==> src/rtl/vga_pkg.sv <==
// rtl/vga_pkg.sv - shared VGA timing defaults, pixel type and total-length helper
// Contents:
//   DEF_* localparams : 640x480@60 timing set used as the top-level defaults
//   rgb222_t          : 2-bit-per-channel packed colour, r in the MSBs
//   vga_total()       : active + front porch + sync + back porch for one axis
package vga_pkg;

    localparam int DEF_H_ACTIVE = 640;
    localparam int DEF_H_FP     = 16;
    localparam int DEF_H_SYNC   = 96;
    localparam int DEF_H_BP     = 48;
    localparam int DEF_V_ACTIVE = 480;
    localparam int DEF_V_FP     = 10;
    localparam int DEF_V_SYNC   = 2;
    localparam int DEF_V_BP     = 33;

    typedef struct packed {
        logic [1:0] r;
        logic [1:0] g;
        logic [1:0] b;
    } rgb222_t;

    function automatic int vga_total(input int active, input int fp, input int sync, input int bp);
        return active + fp + sync + bp;
    endfunction

endpackage

==> src/rtl/vga_axis_counter.sv <==
// rtl/vga_axis_counter.sv - one raster axis counter (horizontal or vertical)
// Counts 0..TOTAL-1 on each inc_i and wraps to 0.
// Ports:
//   clk_i, rst_i : clock, asynchronous active-high reset
//   inc_i        : advance the count by one
//   cnt_o        : current position on the axis
//   wrap_o       : count is at TOTAL-1 (terminal count, not qualified by inc_i)
//   active_o     : count lies in the visible region
//   sync_o       : count lies in the sync pulse region
module vga_axis_counter import vga_pkg::*; #(
    parameter int ACTIVE = 640,
    parameter int FP     = 16,
    parameter int SYNC   = 96,
    parameter int BP     = 48,
    parameter int W      = $clog2(vga_total(ACTIVE, FP, SYNC, BP))
) (
    input  logic         clk_i,
    input  logic         rst_i,
    input  logic         inc_i,
    output logic [W-1:0] cnt_o,
    output logic         wrap_o,
    output logic         active_o,
    output logic         sync_o
);

    localparam int TOTAL = vga_total(ACTIVE, FP, SYNC, BP);

    localparam logic [W-1:0] LAST       = W'(TOTAL - 1);
    localparam logic [W-1:0] ACT_END    = W'(ACTIVE);
    localparam logic [W-1:0] SYNC_START = W'(ACTIVE + FP);
    localparam logic [W-1:0] SYNC_END   = W'(ACTIVE + FP + SYNC);

    logic [W-1:0] cnt_q;
    logic [W-1:0] cnt_d;

    always_comb begin
        cnt_d = cnt_q;
        if (inc_i) begin
            cnt_d = (cnt_q == LAST) ? '0 : cnt_q + W'(1);
        end
    end

    always_ff @(posedge clk_i or posedge rst_i) begin
        if (rst_i) begin
            cnt_q <= '0;
        end else begin
            cnt_q <= cnt_d;
        end
    end

    assign cnt_o    = cnt_q;
    assign wrap_o   = (cnt_q == LAST);
    assign active_o = (cnt_q < ACT_END);
    assign sync_o   = (cnt_q >= SYNC_START) && (cnt_q < SYNC_END);

endmodule

==> src/rtl/vga_timing_gen.sv <==
// rtl/vga_timing_gen.sv - VGA raster timing generator and registered colour/sync output stage
// Optional feature macro: VGA_TEST_PATTERN_EN (adds tp_en_i and an 8-bar colour test pattern).
// Ports:
//   clk_i, rst_i       : pixel clock, asynchronous active-high reset
//   en_i               : advance raster; low freezes counters and output stage
//   x_o, y_o, de_o     : stage-0 pixel request (current coordinate and display-enable)
//   pix_i              : {rr,gg,bb} for the coordinate currently on x_o/y_o
//   tp_en_i            : test-pattern select (VGA_TEST_PATTERN_EN builds only)
//   r_o, g_o, b_o      : registered colour, blanked outside the active area
//   hs_o, vs_o         : registered sync levels, aligned with the colour
//   next_vertical_o    : 1-clock strobe while the output shows the last clock of a line
//   next_frame_o       : 1-clock strobe while the output shows the last clock of a frame
module vga_timing_gen import vga_pkg::*; #(
    parameter int H_ACTIVE = DEF_H_ACTIVE,
    parameter int H_FP     = DEF_H_FP,
    parameter int H_SYNC   = DEF_H_SYNC,
    parameter int H_BP     = DEF_H_BP,
    parameter int V_ACTIVE = DEF_V_ACTIVE,
    parameter int V_FP     = DEF_V_FP,
    parameter int V_SYNC   = DEF_V_SYNC,
    parameter int V_BP     = DEF_V_BP,
    parameter int HS_POL   = 0,
    parameter int VS_POL   = 0,
    localparam int XW      = $clog2(vga_total(H_ACTIVE, H_FP, H_SYNC, H_BP)),
    localparam int YW      = $clog2(vga_total(V_ACTIVE, V_FP, V_SYNC, V_BP))
) (
    input  logic          clk_i,
    input  logic          rst_i,
    input  logic          en_i,
    output logic [XW-1:0] x_o,
    output logic [YW-1:0] y_o,
    output logic          de_o,
    input  logic [5:0]    pix_i,
`ifdef VGA_TEST_PATTERN_EN
    input  logic          tp_en_i,
`endif
    output logic [1:0]    r_o,
    output logic [1:0]    g_o,
    output logic [1:0]    b_o,
    output logic          hs_o,
    output logic          vs_o,
    output logic          next_vertical_o,
    output logic          next_frame_o
);

    if (H_ACTIVE < 1 || H_FP < 1 || H_SYNC < 1 || H_BP < 1) begin : g_bad_h
        $error("vga_timing_gen: every horizontal timing parameter must be >= 1");
    end
    if (V_ACTIVE < 1 || V_FP < 1 || V_SYNC < 1 || V_BP < 1) begin : g_bad_v
        $error("vga_timing_gen: every vertical timing parameter must be >= 1");
    end
    if ((HS_POL != 0 && HS_POL != 1) || (VS_POL != 0 && VS_POL != 1)) begin : g_bad_pol
        $error("vga_timing_gen: HS_POL and VS_POL must each be 0 or 1");
    end

    localparam logic HS_ACT = (HS_POL != 0);
    localparam logic VS_ACT = (VS_POL != 0);

    logic [XW-1:0] h_cnt;
    logic [YW-1:0] v_cnt;
    logic          h_last, h_act, h_sync;
    logic          v_last, v_act, v_sync;
    logic          de;

    vga_axis_counter #(
        .ACTIVE (H_ACTIVE),
        .FP     (H_FP),
        .SYNC   (H_SYNC),
        .BP     (H_BP),
        .W      (XW)
    ) u_h_cnt (
        .clk_i    (clk_i),
        .rst_i    (rst_i),
        .inc_i    (en_i),
        .cnt_o    (h_cnt),
        .wrap_o   (h_last),
        .active_o (h_act),
        .sync_o   (h_sync)
    );

    // The line counter only steps on the enabled clock that wraps h.
    vga_axis_counter #(
        .ACTIVE (V_ACTIVE),
        .FP     (V_FP),
        .SYNC   (V_SYNC),
        .BP     (V_BP),
        .W      (YW)
    ) u_v_cnt (
        .clk_i    (clk_i),
        .rst_i    (rst_i),
        .inc_i    (en_i & h_last),
        .cnt_o    (v_cnt),
        .wrap_o   (v_last),
        .active_o (v_act),
        .sync_o   (v_sync)
    );

    assign de   = h_act & v_act;
    assign x_o  = h_cnt;
    assign y_o  = v_cnt;
    assign de_o = de;

    rgb222_t pix_sel;

`ifdef VGA_TEST_PATTERN_EN
    // Bar index only matters inside the active area, where it is always < 8.
    logic [2:0] bar_k;
    assign bar_k   = 3'({h_cnt, 3'b000} / (XW + 3)'(H_ACTIVE));
    assign pix_sel = tp_en_i ? rgb222_t'({{2{bar_k[2]}}, {2{bar_k[1]}}, {2{bar_k[0]}}})
                             : rgb222_t'(pix_i);
`else
    assign pix_sel = rgb222_t'(pix_i);
`endif

    rgb222_t rgb_q, rgb_d;
    logic    hs_q, hs_d;
    logic    vs_q, vs_d;
    logic    nv_q, nv_d;
    logic    nf_q, nf_d;

    // Strobes clear on a frozen clock so a held stage cannot re-pulse.
    always_comb begin
        rgb_d = rgb_q;
        hs_d  = hs_q;
        vs_d  = vs_q;
        nv_d  = 1'b0;
        nf_d  = 1'b0;
        if (en_i) begin
            rgb_d = de ? pix_sel : rgb222_t'(6'h00);
            hs_d  = h_sync ? HS_ACT : ~HS_ACT;
            vs_d  = v_sync ? VS_ACT : ~VS_ACT;
            nv_d  = h_last;
            nf_d  = h_last & v_last;
        end
    end

    always_ff @(posedge clk_i or posedge rst_i) begin
        if (rst_i) begin
            rgb_q <= rgb222_t'(6'h00);
            hs_q  <= ~HS_ACT;
            vs_q  <= ~VS_ACT;
            nv_q  <= 1'b0;
            nf_q  <= 1'b0;
        end else begin
            rgb_q <= rgb_d;
            hs_q  <= hs_d;
            vs_q  <= vs_d;
            nv_q  <= nv_d;
            nf_q  <= nf_d;
        end
    end

    assign r_o             = rgb_q.r;
    assign g_o             = rgb_q.g;
    assign b_o             = rgb_q.b;
    assign hs_o            = hs_q;
    assign vs_o            = vs_q;
    assign next_vertical_o = nv_q;
    assign next_frame_o    = nf_q;

endmodule
==> config.mk <==
export PLATFORM = asap7
export DESIGN_NAME = vga_timing_gen
export DESIGN_NICKNAME = d
export VERILOG_FILES = /design/src/rtl/vga_pkg.sv /design/src/rtl/vga_axis_counter.sv /design/src/rtl/vga_timing_gen.sv
export SDC_FILE = /design/constraint.sdc
export NUM_CORES = 1
export LEC_CHECK = 0
export ABC_AREA = 1
export BUFFER_PORTS_ARGS = -buffer_cell BUFx4_ASAP7_75t_R
export CORE_MARGIN = 1
export CORE_UTILIZATION = 60
export CORNER = BC
export CTS_CLUSTER_SIZE = 24
export DETAILED_ROUTE_END_ITERATION = 6
export GPL_TIMING_DRIVEN = 0
export HOLD_SLACK_MARGIN = 3.0
export PLACE_DENSITY = 0.86
export SLEW_MARGIN = 15
export SYNTH_ARGS = -nofsm -noshare
export SYNTH_HDL_FRONTEND = slang
export SYNTH_SLANG_ARGS = --single-unit
==> constraint.sdc <==
# times in ps, capacitances in fF
create_clock -name clk_i -period 382 [get_ports clk_i]
set_clock_uncertainty 20 [all_clocks]
set_input_delay 38.2 -clock clk_i [delete_from_list [all_inputs] [get_ports clk_i]]
set_output_delay 38.2 -clock clk_i [all_outputs]
set_load 2 [all_outputs]
---- Word-level counts from Yosys, hierarchy flattened ----
Cells that the tools add are included.
cells by class
  multiplexer cells ....................... 7
  bitwise gates (word level) .............. 3
  $add $sub $neg .......................... 2
  equality and inequality tests ........... 2
  reduce and logical (&&, ||, !) cells .... 2
  order comparisons ....................... 6
operators with widths
  cell                                                                number
  adder 10 x 1 -> 10 bit, second input constant                       2
  equality test 10 bit, second input constant                         2
  < comparator 10 bit, second input constant                          2
  < comparator 10 x 9 -> 1 bit, second input constant                 2
  2-to-1 mux 10 bit                                                   2
  greater-or-equal comparator 10 bit, second input constant           1
  greater-or-equal comparator 10 x 9 -> 1 bit, second input constant  1
  2-to-1 mux 6 bit                                                    1
  2-to-1 mux 1 bit                                                    4
  AND 1 bit                                                           3
  logical AND 1 bit                                                   2
storage, ports and cells
  logic and storage cells ................. 31
  input bits .............................. 9
  register bits ........................... 30

---- Longest topological paths before layout ----
Gate-level depths: netlist of the first run.
  depth in word-level cells ............... 3
  mapped depth ............................ 8
  depth with buffers taken out ............ 8

---- By module ----
From an unflattened synthesis of the first run, not the netlist that was laid out.
second synthesis, totals
  cell total of the unflattened synthesis .. 185
  area, all modules ....................... 28.431 µm²
modules (own cells, without submodules)
  module                       area an instance (µm²)  cells an instance  sequential area each (µm²)  instances
  vga_axis_counter at u_h_cnt  10.235                  70                 3.791                       1
  vga_axis_counter at u_v_cnt  10.075                  65                 3.791                       1
  vga_timing_gen               8.121                   50                 3.791                       1

---- Worst setup path after synthesis of the first run ----
Ideal clock, no wire load.
  kind .................................... flip-flop to output port
  start point ............................. reg u_v_cnt.cnt_q[7], in the netlist u_v_cnt.cnt_o[7]
  end point ............................... out de_o
  arrival ................................. 149.9 ps
  path slack .............................. 173.9 ps
  required time ........................... 323.8 ps
  cell stages (with the launch flop) ...... 7
  cell sequence ........................... DFFASRHQNx1 -> NOR2x1 -> NAND2x1 -> NOR2x1 -> OR4x1 -> BUFx3 -> INVx1
between the ends
  cells in the longest elaborated chain, start to end .. 2
RTL lines
  item                          RTL line                RTL
  from (decl)                   vga_axis_counter.sv:33  logic [W-1:0] cnt_q;
  from (signal assigned)        vga_axis_counter.sv:47  cnt_q <= cnt_d;
  < comparator 10 x 9 -> 1 bit  vga_axis_counter.sv:53  assign active_o = (cnt_q < ACT_END);
  AND 1 bit                     vga_timing_gen.sv:98    assign de = h_act & v_act;
  to (decl)                     vga_timing_gen.sv:32    output logic de_o,
No other way between the ends.

---- Worst setup path in the final report of the first run ----
Ends and elaborated chain as after synthesis.

==> results of run 1 <==
[registers in the layout, indices dropped and copies added, names as in the netlist]
| register | flops |
|---|---|
| g_o | 2 |
| u_v_cnt.cnt_o | 10 |
| r_o | 2 |
| next_frame_o | 1 |
| next_vertical_o | 1 |
| u_h_cnt.cnt_o | 10 |
| hs_o | 1 |
| vs_o | 1 |
| b_o | 2 |
[stage by stage]
step | utilization, % | setup slack, ps | power [W] | area [um^2] | instances
floorplan | - | 174 | 0.000296 | 28.0 | 221
global placement | 77.5 | 151 | 0.000352 | 33.3 | 308
detailed placement | 77.5 | 151 | 0.000354 | 33.3 | 308
CTS | 80.5 | 107 | 0.000445 | 34.6 | 322
global route | 80.5 | 94.5 | 0.000458 | 34.6 | 322
finish | 80.5 | 107 | 0.000443 | 34.6 | 322
[cells in the mapped netlist, drive strengths merged]
master / n / area share (%)
XNOR2: 1 / 0.60
NOR3: 1 / 0.60
NOR2: 24 / 8.7
AOI22: 1 / 0.55
BUF: 4 / 1.5
DFFASRHQN: 30 / 43
NAND2: 39 / 13
TIEHI: 1 / 0.16
INV: 38 / 7.4
OR4: 1 / 0.38
XOR2: 9 / 5.5
AO21: 1 / 0.33
OAI21: 15 / 6.6
AND2: 4 / 1.5
AOI21: 4 / 1.7
OA21: 3 / 1.1
AND3: 9 / 2.9
AND5: 1 / 0.44
NAND3: 5 / 3.5
AND4: 1 / 0.38
[where the power goes]
group / internal [W] / switching, W
logic: 0.0000997 / 0.0000945
registers: 0.000129 / 0.0000289
clock network: 0.0000501 / 0.0000401
total: 0.000279 / 0.000163
[repair_timing]
action                    CTS  global route
hold endpoints to repair    6             0
hold buffers                6             0
setup buffers               0             0
gates resized for setup     0             0
[layer usage]
metal	vias up	global-route usage (%)	wire length [um]
M7	-	0	0
M6	0	0	0
M5	0	3.56	22
M4	24	3.13	45
M3	111	14.3	208
M2	960	17.6	162
M1	709	-	-
[worst max-delay path, delay by kind of cell, from the launching register on]
family	cells	cell delay, ps
buffers and inverters	3	46
DFF	1	52
and+or+nand+nor	4	79
[path summary, 6_finish.rpt]
check | startpoint | end | slack (ps) | cells after the start
max | u_v_cnt.cnt_o[7] | de_o | 107 | 7
min | en_i | hs_o | 5 | 3
max reg2reg | u_h_cnt.cnt_o[1] | u_v_cnt.cnt_o[6] | 165 | 6
min reg2reg | hs_o | hs_o | 21 | 1
max in group asynchronous | rst_i | vs_o | 247 | 2
min in group asynchronous | rst_i | r_o[1] | 30 | 2
[cell families after synthesis]
family                 count (synthesis)  synth area share (%)
AND/OR/NAND/NOR                       85                  31.9
buffers and inverters                 42                  8.90
flip-flops                            30                  42.6
AO/OA/AOI/OAI                         24                  10.3
XOR/XNOR                              10                  6.06
other                                  1                 0.164
[final cells by class]
cell class | instances | area share [%]
sequential | 30 | 32.8
inverter | 38 | 5.73
buffer | 4 | 1.14
timing repair buffer | 45 | 12.8
multi-input combinational | 119 | 37.3
tie | 30 | 3.79
clock buffer | 8 | 2.44
tap | 48 | 4.04
==> results.txt, run 1 <==
----------------------------------------------------
[Status]
  Result of the run ... finished clean

[Timing]
  Final Hold Viols ... 0
  Setup repair after global routing missed its margin ... no
  Transition time at the pin with the least slew margin ... about 190 ps
  Ratio of final minimum period to clock period ... 71.9%
  Tightest hold margin ... slightly below 5 ps
  Count of endpoints failing setup in the final report ... 0
  Number of max-slew violations in the final report ... 0
  Total Negative Setup Slacks ... 0 ps
  Max Clock Freq ... 3640 MHz
  Fin crit period ... 275 ps
  Headroom to the max-slew limit ... around two fifths

[Detailed routing]
  Post-detailed-routing wire length ... about 440 um
  Via/cell ratio ... 5.60
  Number of remaining DRC errors ... 0
  Antenna violation net count after detailed routing ... 0
  Overall via count from detail_route ... 1804
  DR pass1 iterations ... 2
  Wirelength per Cell ... ~1.4 um
  Number of design-rule violations left by the first detailed-router iteration ... 18

[Global routing]
  GR Util All Layers ... under 10%
  Vias in the first global route ... between 1500 and 2000
  First-pass GRT wire length ... 748 um
  Overflow after GRT ... 0
  Largest net degree at the start of global routing ... 31

[Critical path]
  Critical-path cell with the highest stage delay ... DFFASRHQNx1_ASAP7_75t_R
  Maximum net fanout on the critical path ... 7
  Biggest cell delay along the critical path ... around 52 ps
  Data required time of the critical path ... 324 ps
  Critical Path AT ... between 200 and 250 ps
  Kind of capture point of the worst setup path ... output port
  Critical path cell sequence ... NOR2x1 > NAND2x1 > NOR2x1 > OR4x1 > BUFx3 > INVx1 > BUFx4
  Most prevalent standard cell on the critical path ... NOR2x1_ASAP7_75t_R
  Critical path launch point type ... register
  Type of the worst setup path ... reg -> out

[Pwr]
  Power density of the placed cells ... 12800 nW/um^2
  Peak supply drop ... 4.10 mV
  Static leakage ... about 19 nW

[Clock tree]
  Clock sink total ... 30
  Level count of the clock H-tree ... 2
  Clock insertion delay at the later pin of the skew report ... between 30 and 40 ps
  Clock buffer depth ... 2
  CTS tree ... built
  CTS Root Cell ... BUFx2_ASAP7_75t_R
  CTS Buf Count ... 5
  Reg clk slew, reported paths ... 21 ps

[Synth]
  Synthesized instance count ... around 190
  Number of warnings printed during yosys synthesis ... 1
  Flip-flop and latch count after synthesis ... 30
  Post-Synthesis Cell Area ... around 27 um^2
  Unique masters post-synth ... 30
  Syn_area_per_cell ... around 0.14 um^2
  Proportion of synthesized chip area in sequential cells ... 42.6%

[Cells and area]
  Fin nets ... between 200 and 300
  Final antenna diode count ... 0
  Post-synthesis to final-layout area growth ... 29.7%
  Most frequent standard cell in the layout excluding fill and tap cells ... BUFx4_ASAP7_75t_R
  Total area of multi-input combinational cells ... approximately 13 um^2
  Share of post-route cells with drive strength above 1 ... between 30% and 40%
  Sequential cell area ... approximately 11 um^2
  Most frequent cells in the layout ... BUFx4_ASAP7_75t_R, NAND2x1_ASAP7_75t_R, INVx1_ASAP7_75t_R, DFFASRHQNx1_ASAP7_75t_R, TIEHIx1_ASAP7_75t_R
  Count of fill cells added during filler insertion ... approximately 210

[Floorplanning]
  Number of placement rows ... 24
  Die area ... 75.2 um^2
  Die Ht ... 8.67 um
  Die span in x ... between 8 and 9 um
  Floorplan core area ... roughly 43 um^2
  I/O pin cnt ... 40
  Starting Density ... between 60% and 70%

[Place]
  Final RePlAce weighted congestion ... ~0.5
  Post-detailed-placement half-perimeter wirelength ... around 340 um
  Quantity of I/O buffers inserted on ports ... 39

[Run]
  MaxCap Viol Count ... 0

[Hold path]
  Path type of the worst min-delay path ... in -> reg

----------------------------------------------------
Power figures use the tool's default switching activity.
==> run 2: changes to the inputs <==
--- a/config.mk
+++ b/config.mk
@@ -8,13 +8,13 @@
 export ABC_AREA = 1
 export BUFFER_PORTS_ARGS = -buffer_cell BUFx4_ASAP7_75t_R
 export CORE_MARGIN = 1
-export CORE_UTILIZATION = 60
+export CORE_UTILIZATION = 50
 export CORNER = BC
 export CTS_CLUSTER_SIZE = 24
 export DETAILED_ROUTE_END_ITERATION = 6
 export GPL_TIMING_DRIVEN = 0
 export HOLD_SLACK_MARGIN = 3.0
-export PLACE_DENSITY = 0.86
+export PLACE_DENSITY = 0.77
 export SLEW_MARGIN = 15
 export SYNTH_ARGS = -nofsm -noshare
 export SYNTH_HDL_FRONTEND = slang
==> constraint.sdc (replaced) <==
# times in ps, capacitances in fF
create_clock -name clk_i -period 245 [get_ports clk_i]
set_clock_uncertainty 20 [all_clocks]
set_input_delay 24.5 -clock clk_i [delete_from_list [all_inputs] [get_ports clk_i]]
set_output_delay 24.5 -clock clk_i [all_outputs]
set_load 2 [all_outputs]
==> run 2 against run 1 <==
Compared with the run above: global-route usage shrank 1.1 points; die area grew 15%; clock-buffer cell count shrank 1; sequential share of layout area shrank 2.1 points; hold slack improved by 14 ps; register-to-register slack got worse by 140 ps.
==> results.txt, run 2 (synthesis results as in run 1) <==
----------------------------------------------------
[Clock tree]
  Reg clk slew, reported paths ... roughly 21 ps
  CTS Buf Count ... 5
  Clock sink total ... 30
  Level count of the clock H-tree ... 2
  CTS tree ... built
  Clock insertion delay at the later pin of the skew report ... 37 ps
  Clock buffer depth ... 2
  CTS Root Cell ... BUFx2_ASAP7_75t_R

[Place]
  Post-detailed-placement half-perimeter wirelength ... about 360 um
  Final RePlAce weighted congestion ... roughly 0.50
  Worst-case setup slack after placement ... about 26 ps
  Quantity of I/O buffers inserted on ports ... 39

[Detailed routing]
  M3 routed wirelength ... approximately 230 um
  Via/cell ratio ... between 5 and 6
  Number of design-rule violations left by the first detailed-router iteration ... 3
  Overall via count from detail_route ... between 1500 and 2000
  DR pass1 iterations ... 3
  Wirelength per Cell ... about 1.4 um
  Number of remaining DRC errors ... 0
  DR WL M4 ... about 38 um
  Antenna violation net count after detailed routing ... 0
  Post-detailed-routing wire length ... about 480 um
  Routed length on M2 ... between 150 and 200 um

[Critical path]
  Kind of capture point of the worst setup path ... output port
  Critical path launch point type ... register
  Type of the worst setup path ... reg -> out
  Critical Path AT ... just under 200 ps
  Data required time of the critical path ... between 200 and 250 ps
  Maximum net fanout on the critical path ... 5

[Pwr]
  Sequential share of power ... approximately a third
  Total Power ... slightly above 0.0007 W
  Peak supply drop ... about 4.5 mV
  Fraction of power spent switching nets ... a little over a third
  Clock share of power ... ~20%
  Logic pwr share ... a little under half
  Net switching power ... 0.000263 W
  Internal Dissipation ... ~0.00046 W
  Static leakage ... approximately 22 nW
  Power density of the placed cells ... between 15000 and 20000 nW/um^2

[Floorplanning]
  Number of placement rows ... 26
  Die area ... roughly 87 um^2
  Starting Density ... between 50 and 60%
  Floorplan core area ... 50.8 um^2
  Die span in x ... just over 9 um
  Die Ht ... 9.31 um
  I/O pin cnt ... 40

[Global routing]
  M3 track demand over resource in global routing ... about an eighth
  Vias in the first global route ... around 1700
  Overflow after GRT ... 0
  First-pass GRT wire length ... around 760 um
  Most Crowded Layer GR ... M2
  M2 global-route usage ... between 10% and 20%
  Largest net degree at the start of global routing ... 31
  GR Util All Layers ... between 6 and 7%
  M4 GRT Util ... 2.72%

[Timing]
  Count of endpoints failing setup in the final report ... 0
  Ratio of final minimum period to clock period ... 96.8%
  Worst path setup slack after routing ... about 8 ps
  Headroom to the max-slew limit ... between 40% and 50%
  Number of max-slew violations in the final report ... 0
  Max Clock Freq ... 4220 MHz
  Setup repair after global routing missed its margin ... no
  Transition time at the pin with the least slew margin ... roughly 190 ps
  Total Negative Setup Slacks ... 0 ps
  Final Hold Viols ... 0
  Fin crit period ... between 200 and 250 ps

[Run]
  MaxCap Viol Count ... 0

[Cells and area]
  Fin nets ... between 300 and 400
  Share of post-route cells with drive strength above 1 ... a little under two fifths
  Most frequent cells in the layout ... BUFx4_ASAP7_75t_R, NAND2x1_ASAP7_75t_R, INVx1_ASAP7_75t_R, DFFASRHQNx1_ASAP7_75t_R, TIEHIx1_ASAP7_75t_R
  Final antenna diode count ... 0
  Count of fill cells added during filler insertion ... 270
  Most frequent standard cell in the layout excluding fill and tap cells ... BUFx4_ASAP7_75t_R
  Post-synthesis to final-layout area growth ... 38.4%

[Hold path]
  Path type of the worst min-delay path ... in -> reg

[Status]
  Result of the run ... finished clean

----------------------------------------------------
run 2: cell types whose count changed in the layout (fill, tap and decap cells not counted), sizes merged:
cell	previous run	this run
BUF	57	83
run 2: cell type report:
class | instances | area, um^2 | share of cell area (%)
Buffer | 4 | 0.452 | 1.22
Timing Repair Buffer | 72 | 6.59 | 17.8
Sequential cell | 30 | 11.4 | 30.8
Tap cell | 52 | 1.52 | 4.10
Tie cell | 30 | 1.31 | 3.55
Clock buffer | 7 | 0.831 | 2.25
Multi-Input combinational cell | 119 | 12.9 | 34.9
Inverter | 38 | 1.98 | 5.36
run 2: worst paths after layout:
check,slack (ps),start,to,cells after the start
setup reg to reg,29,u_h_cnt.cnt_o[1],u_v_cnt.cnt_o[6],6
max in group asynchronous,119,rst_i,vs_o,2
min in group asynchronous,21,rst_i,u_h_cnt.cnt_o[1],2
setup / recovery,8,u_v_cnt.cnt_o[6],de_o,7
hold reg to reg,21,hs_o,hs_o,1
hold / removal,19,en_i,hs_o,5
run 2: worst max-delay path, stage by stage (launching register included):
cell	delay [ps]
DFFASRHQNx1_ASAP7_75t_R	48
NOR2x1_ASAP7_75t_R	16
NAND2x1_ASAP7_75t_R	15
NOR2x1_ASAP7_75t_R	11
OR4x1_ASAP7_75t_R	30
BUFx6f_ASAP7_75t_R	15
INVx1_ASAP7_75t_R	7
BUFx4f_ASAP7_75t_R	13
run 2: power groups by stage:
stage / logic [W] / clock network (W) / registers, W
2_1_floorplan: 0.000213 / 0 / 0.000248
3_3_place_gp: 0.000299 / 0 / 0.000251
3_5_place_dp: 0.000301 / 0 / 0.000252
4_1_cts: 0.000316 / 0.000147 / 0.000247
5_1_grt: 0.000347 / 0.000153 / 0.000249
6_report: 0.000334 / 0.000146 / 0.000247
run 2: through the flow:
| step | utilization [%] | hold WS, ps | area [um^2] | instances |
|---|---|---|---|---|
| after floorplan | - | 6.25 | 28.0 | 221 |
| after global placement | 65.9 | 20.5 | 33.5 | 312 |
| after detailed placement | 65.9 | 20.8 | 33.5 | 312 |
| after CTS | 71.5 | 18.4 | 36.3 | 345 |
| after global routing | 72.8 | 18.8 | 37.0 | 352 |
| final | 72.8 | 19.1 | 37.0 | 352 |
run 2: layer usage:
layer | up-vias | part of all wire (%)
M1 | 761 | -
M2 | 1041 | 40
M3 | 91 | 48
M4 | 25 | 7.9
M5 | 0 | 3.8
M6 | 0 | 0
M7 | - | 0
run 2: what timing repair did:
action,CTS,global route
hold buffers,20,0
endpoints found under the hold margin,7,0
endpoints found under the setup margin,1,1
pin swaps,2,3
setup buffers,6,7
gates resized for setup,1,1
==> run 3: changes to the inputs <==
--- a/config.mk
+++ b/config.mk
@@ -14,7 +14,7 @@
 export DETAILED_ROUTE_END_ITERATION = 6
 export GPL_TIMING_DRIVEN = 0
 export HOLD_SLACK_MARGIN = 3.0
-export PLACE_DENSITY = 0.77
+export PLACE_DENSITY = 0.87
 export SLEW_MARGIN = 15
 export SYNTH_ARGS = -nofsm -noshare
 export SYNTH_HDL_FRONTEND = slang
==> run 3 against run 2 <==
Compared with the run above: worst setup slack improved by 0.64 ps; wire length is 4.2% lower; hold slack lost 3.7 ps; fmax increased by 0.27%; clock-buffer cell count unchanged; sequential power is essentially flat; critical path depth stayed put; die area is the same; utilization decreased by 0.55 points; critical path type unchanged; critical endpoint unchanged; largest power group unchanged; highest routed layer unchanged.
==> results.txt, run 3 (synthesis results as in run 1) <==
----------------------------------------------------
[Status]
  Result of the run ... finished clean

[Detailed routing]
  Number of design-rule violations left by the first detailed-router iteration ... 24
  Number of remaining DRC errors ... 0
  Wirelength per Cell ... approximately 1.3 um
  Antenna violation net count after detailed routing ... 0
  Overall via count from detail_route ... roughly 1900
  Via/cell ratio ... 5.41
  Post-detailed-routing wire length ... 458 um
  DR pass1 iterations ... 4

[Timing]
  Max Clock Freq ... around 4200 MHz
  Transition time at the pin with the least slew margin ... 193 ps
  Headroom to the max-slew limit ... roughly two fifths
  Final Hold Viols ... 0
  Number of max-slew violations in the final report ... 0
  Setup repair after global routing missed its margin ... no
  Count of endpoints failing setup in the final report ... 0
  Total Negative Setup Slacks ... 0 ps
  Fin crit period ... around 240 ps
  Ratio of final minimum period to clock period ... between 90 and 100%

[Hold path]
  Path type of the worst min-delay path ... in -> async

[Cells and area]
  Share of post-route cells with drive strength above 1 ... 37.4%
  Layout Cells excl Fill ... 349
  Fin nets ... 305
  Most frequent cells in the layout ... BUFx4_ASAP7_75t_R, NAND2x1_ASAP7_75t_R, INVx1_ASAP7_75t_R, DFFASRHQNx1_ASAP7_75t_R, TIEHIx1_ASAP7_75t_R
  Final antenna diode count ... 0
  Most frequent standard cell in the layout excluding fill and tap cells ... BUFx4_ASAP7_75t_R
  Count of fill cells added during filler insertion ... between 200 and 300
  Post-synthesis to final-layout area growth ... 37.4%

[Critical path]
  Critical Path AT ... roughly 190 ps
  Data required time of the critical path ... 201 ps
  Logic depth of the worst register-to-register path ... 6
  Kind of capture point of the worst setup path ... output port
  Startpoint of the most critical setup path ... u_v_cnt.cnt_o[7]
  Endpoint of the most critical register-to-register path ... u_v_cnt.cnt_o[6]
  Reg-to-Reg Start ... u_h_cnt.cnt_o[1]
  Type of the worst setup path ... reg -> out
  End point of the critical path ... de_o
  Critical path launch point type ... register
  Maximum net fanout on the critical path ... 3
  Register-to-register path setup slack ... about 30 ps

[Floorplanning]
  Die span in x ... a little over 9 um
  Die Ht ... between 9 and 10 um
  Die area ... 86.6 um^2
  I/O pin cnt ... 40
  Starting Density ... 52.6%
  Number of placement rows ... 26
  Floorplan core area ... just over 50 um^2

[Global routing]
  Vias in the first global route ... between 1500 and 2000
  Overflow after GRT ... 0
  Largest net degree at the start of global routing ... 31
  First-pass GRT wire length ... roughly 770 um
  GR Util All Layers ... 6.89%

[Clock tree]
  Clock sink total ... 30
  Reg clk slew, reported paths ... around 24 ps
  Level count of the clock H-tree ... 2
  Clock buffer depth ... 2
  CTS Buf Count ... 5
  CTS tree ... built
  CTS Root Cell ... BUFx2_ASAP7_75t_R
  Clock insertion delay at the later pin of the skew report ... 38 ps

[Pwr]
  Peak supply drop ... approximately 5.3 mV
  Total Power ... 0.000718 W
  Power density of the placed cells ... approximately 20000 nW/um^2
  Static leakage ... 21.7 nW

[Place]
  Quantity of I/O buffers inserted on ports ... 39
  Number of cells in the design after placement ... 312
  Post-detailed-placement half-perimeter wirelength ... around 340 um
  Final RePlAce weighted congestion ... around 0.51

[Run]
  MaxCap Viol Count ... 0

----------------------------------------------------
[run 3: cell count changes in the layout (fill, tap and decap cells not counted), sizes merged]
cell / previous run / this run
BUF: 83 / 79
INV: 38 / 39
[run 3: cell type report]
type	instances	area (um^2)	share of cell area, %
clock inverter	1	0.0729	0.199
inverter	38	1.98	5.41
tap	52	1.52	4.13
buffer	4	0.452	1.23
sequential	30	11.4	31.0
timing repair buffer	68	6.24	17.0
multi-input combinational	119	12.9	35.2
tie	30	1.31	3.58
clock buffer	7	0.831	2.27
[run 3: worst min-delay path by stage]
stage	from	to	slack [ps]	depth (start not counted)
after CTS	en_i	vs_o	17	5
after global placement	hs_o	hs_o	22	1
after global routing	en_i	vs_o	17	5
after floorplan	en_i	hs_o	6	2
final	rst_i	r_o[0]	15	2
after detailed placement	hs_o	hs_o	23	1
[run 3: critical path, cell delays in order (launching register included)]
cell and delay (ps):
DFFASRHQNx1_ASAP7_75t_R 52, NOR2x1_ASAP7_75t_R 15, NAND2x1_ASAP7_75t_R 15, NOR2x1_ASAP7_75t_R 12
OR4x1_ASAP7_75t_R 27, BUFx6f_ASAP7_75t_R 14, INVx1_ASAP7_75t_R 6, BUFx4f_ASAP7_75t_R 13
[run 3: stage by stage]
step	utilization, %	area, um^2	setup slack [ps]	hold slack [ps]
after floorplan	-	28.0	45.9	6.25
after global placement	65.9	33.5	27.9	21.6
after detailed placement	65.9	33.5	26.8	22.5
after CTS	71.4	36.2	0.213	16.6
after global routing	72.2	36.7	0.454	16.7
final	72.2	36.7	8.42	15.4
[run 3: power by group]
part	total, W	internal (W)	switching, W
Sequential	0.000247	0.000202	0.0000449
Combinational	0.000320	0.000167	0.000153
Clock	0.000152	0.0000844	0.0000674
Total	0.000718	0.000453	0.000265
[run 3: what timing repair did]
action | in CTS | in global routing
resized for setup | 2 | 0
pin swaps | 3 | 3
endpoints found under the hold margin | 7 | 0
setup endpoints to repair | 1 | 1
hold buffers | 20 | 0
setup buffers | 4 | 5
[run 3: layer usage]
layer	track usage, %	up-vias	wire length [um]
M4	1.97	29	29
M6	0	0	0
M2	14.8	1013	177
M7	0	-	0
M3	13.2	91	223
M1	-	754	-
M5	3.92	0	26
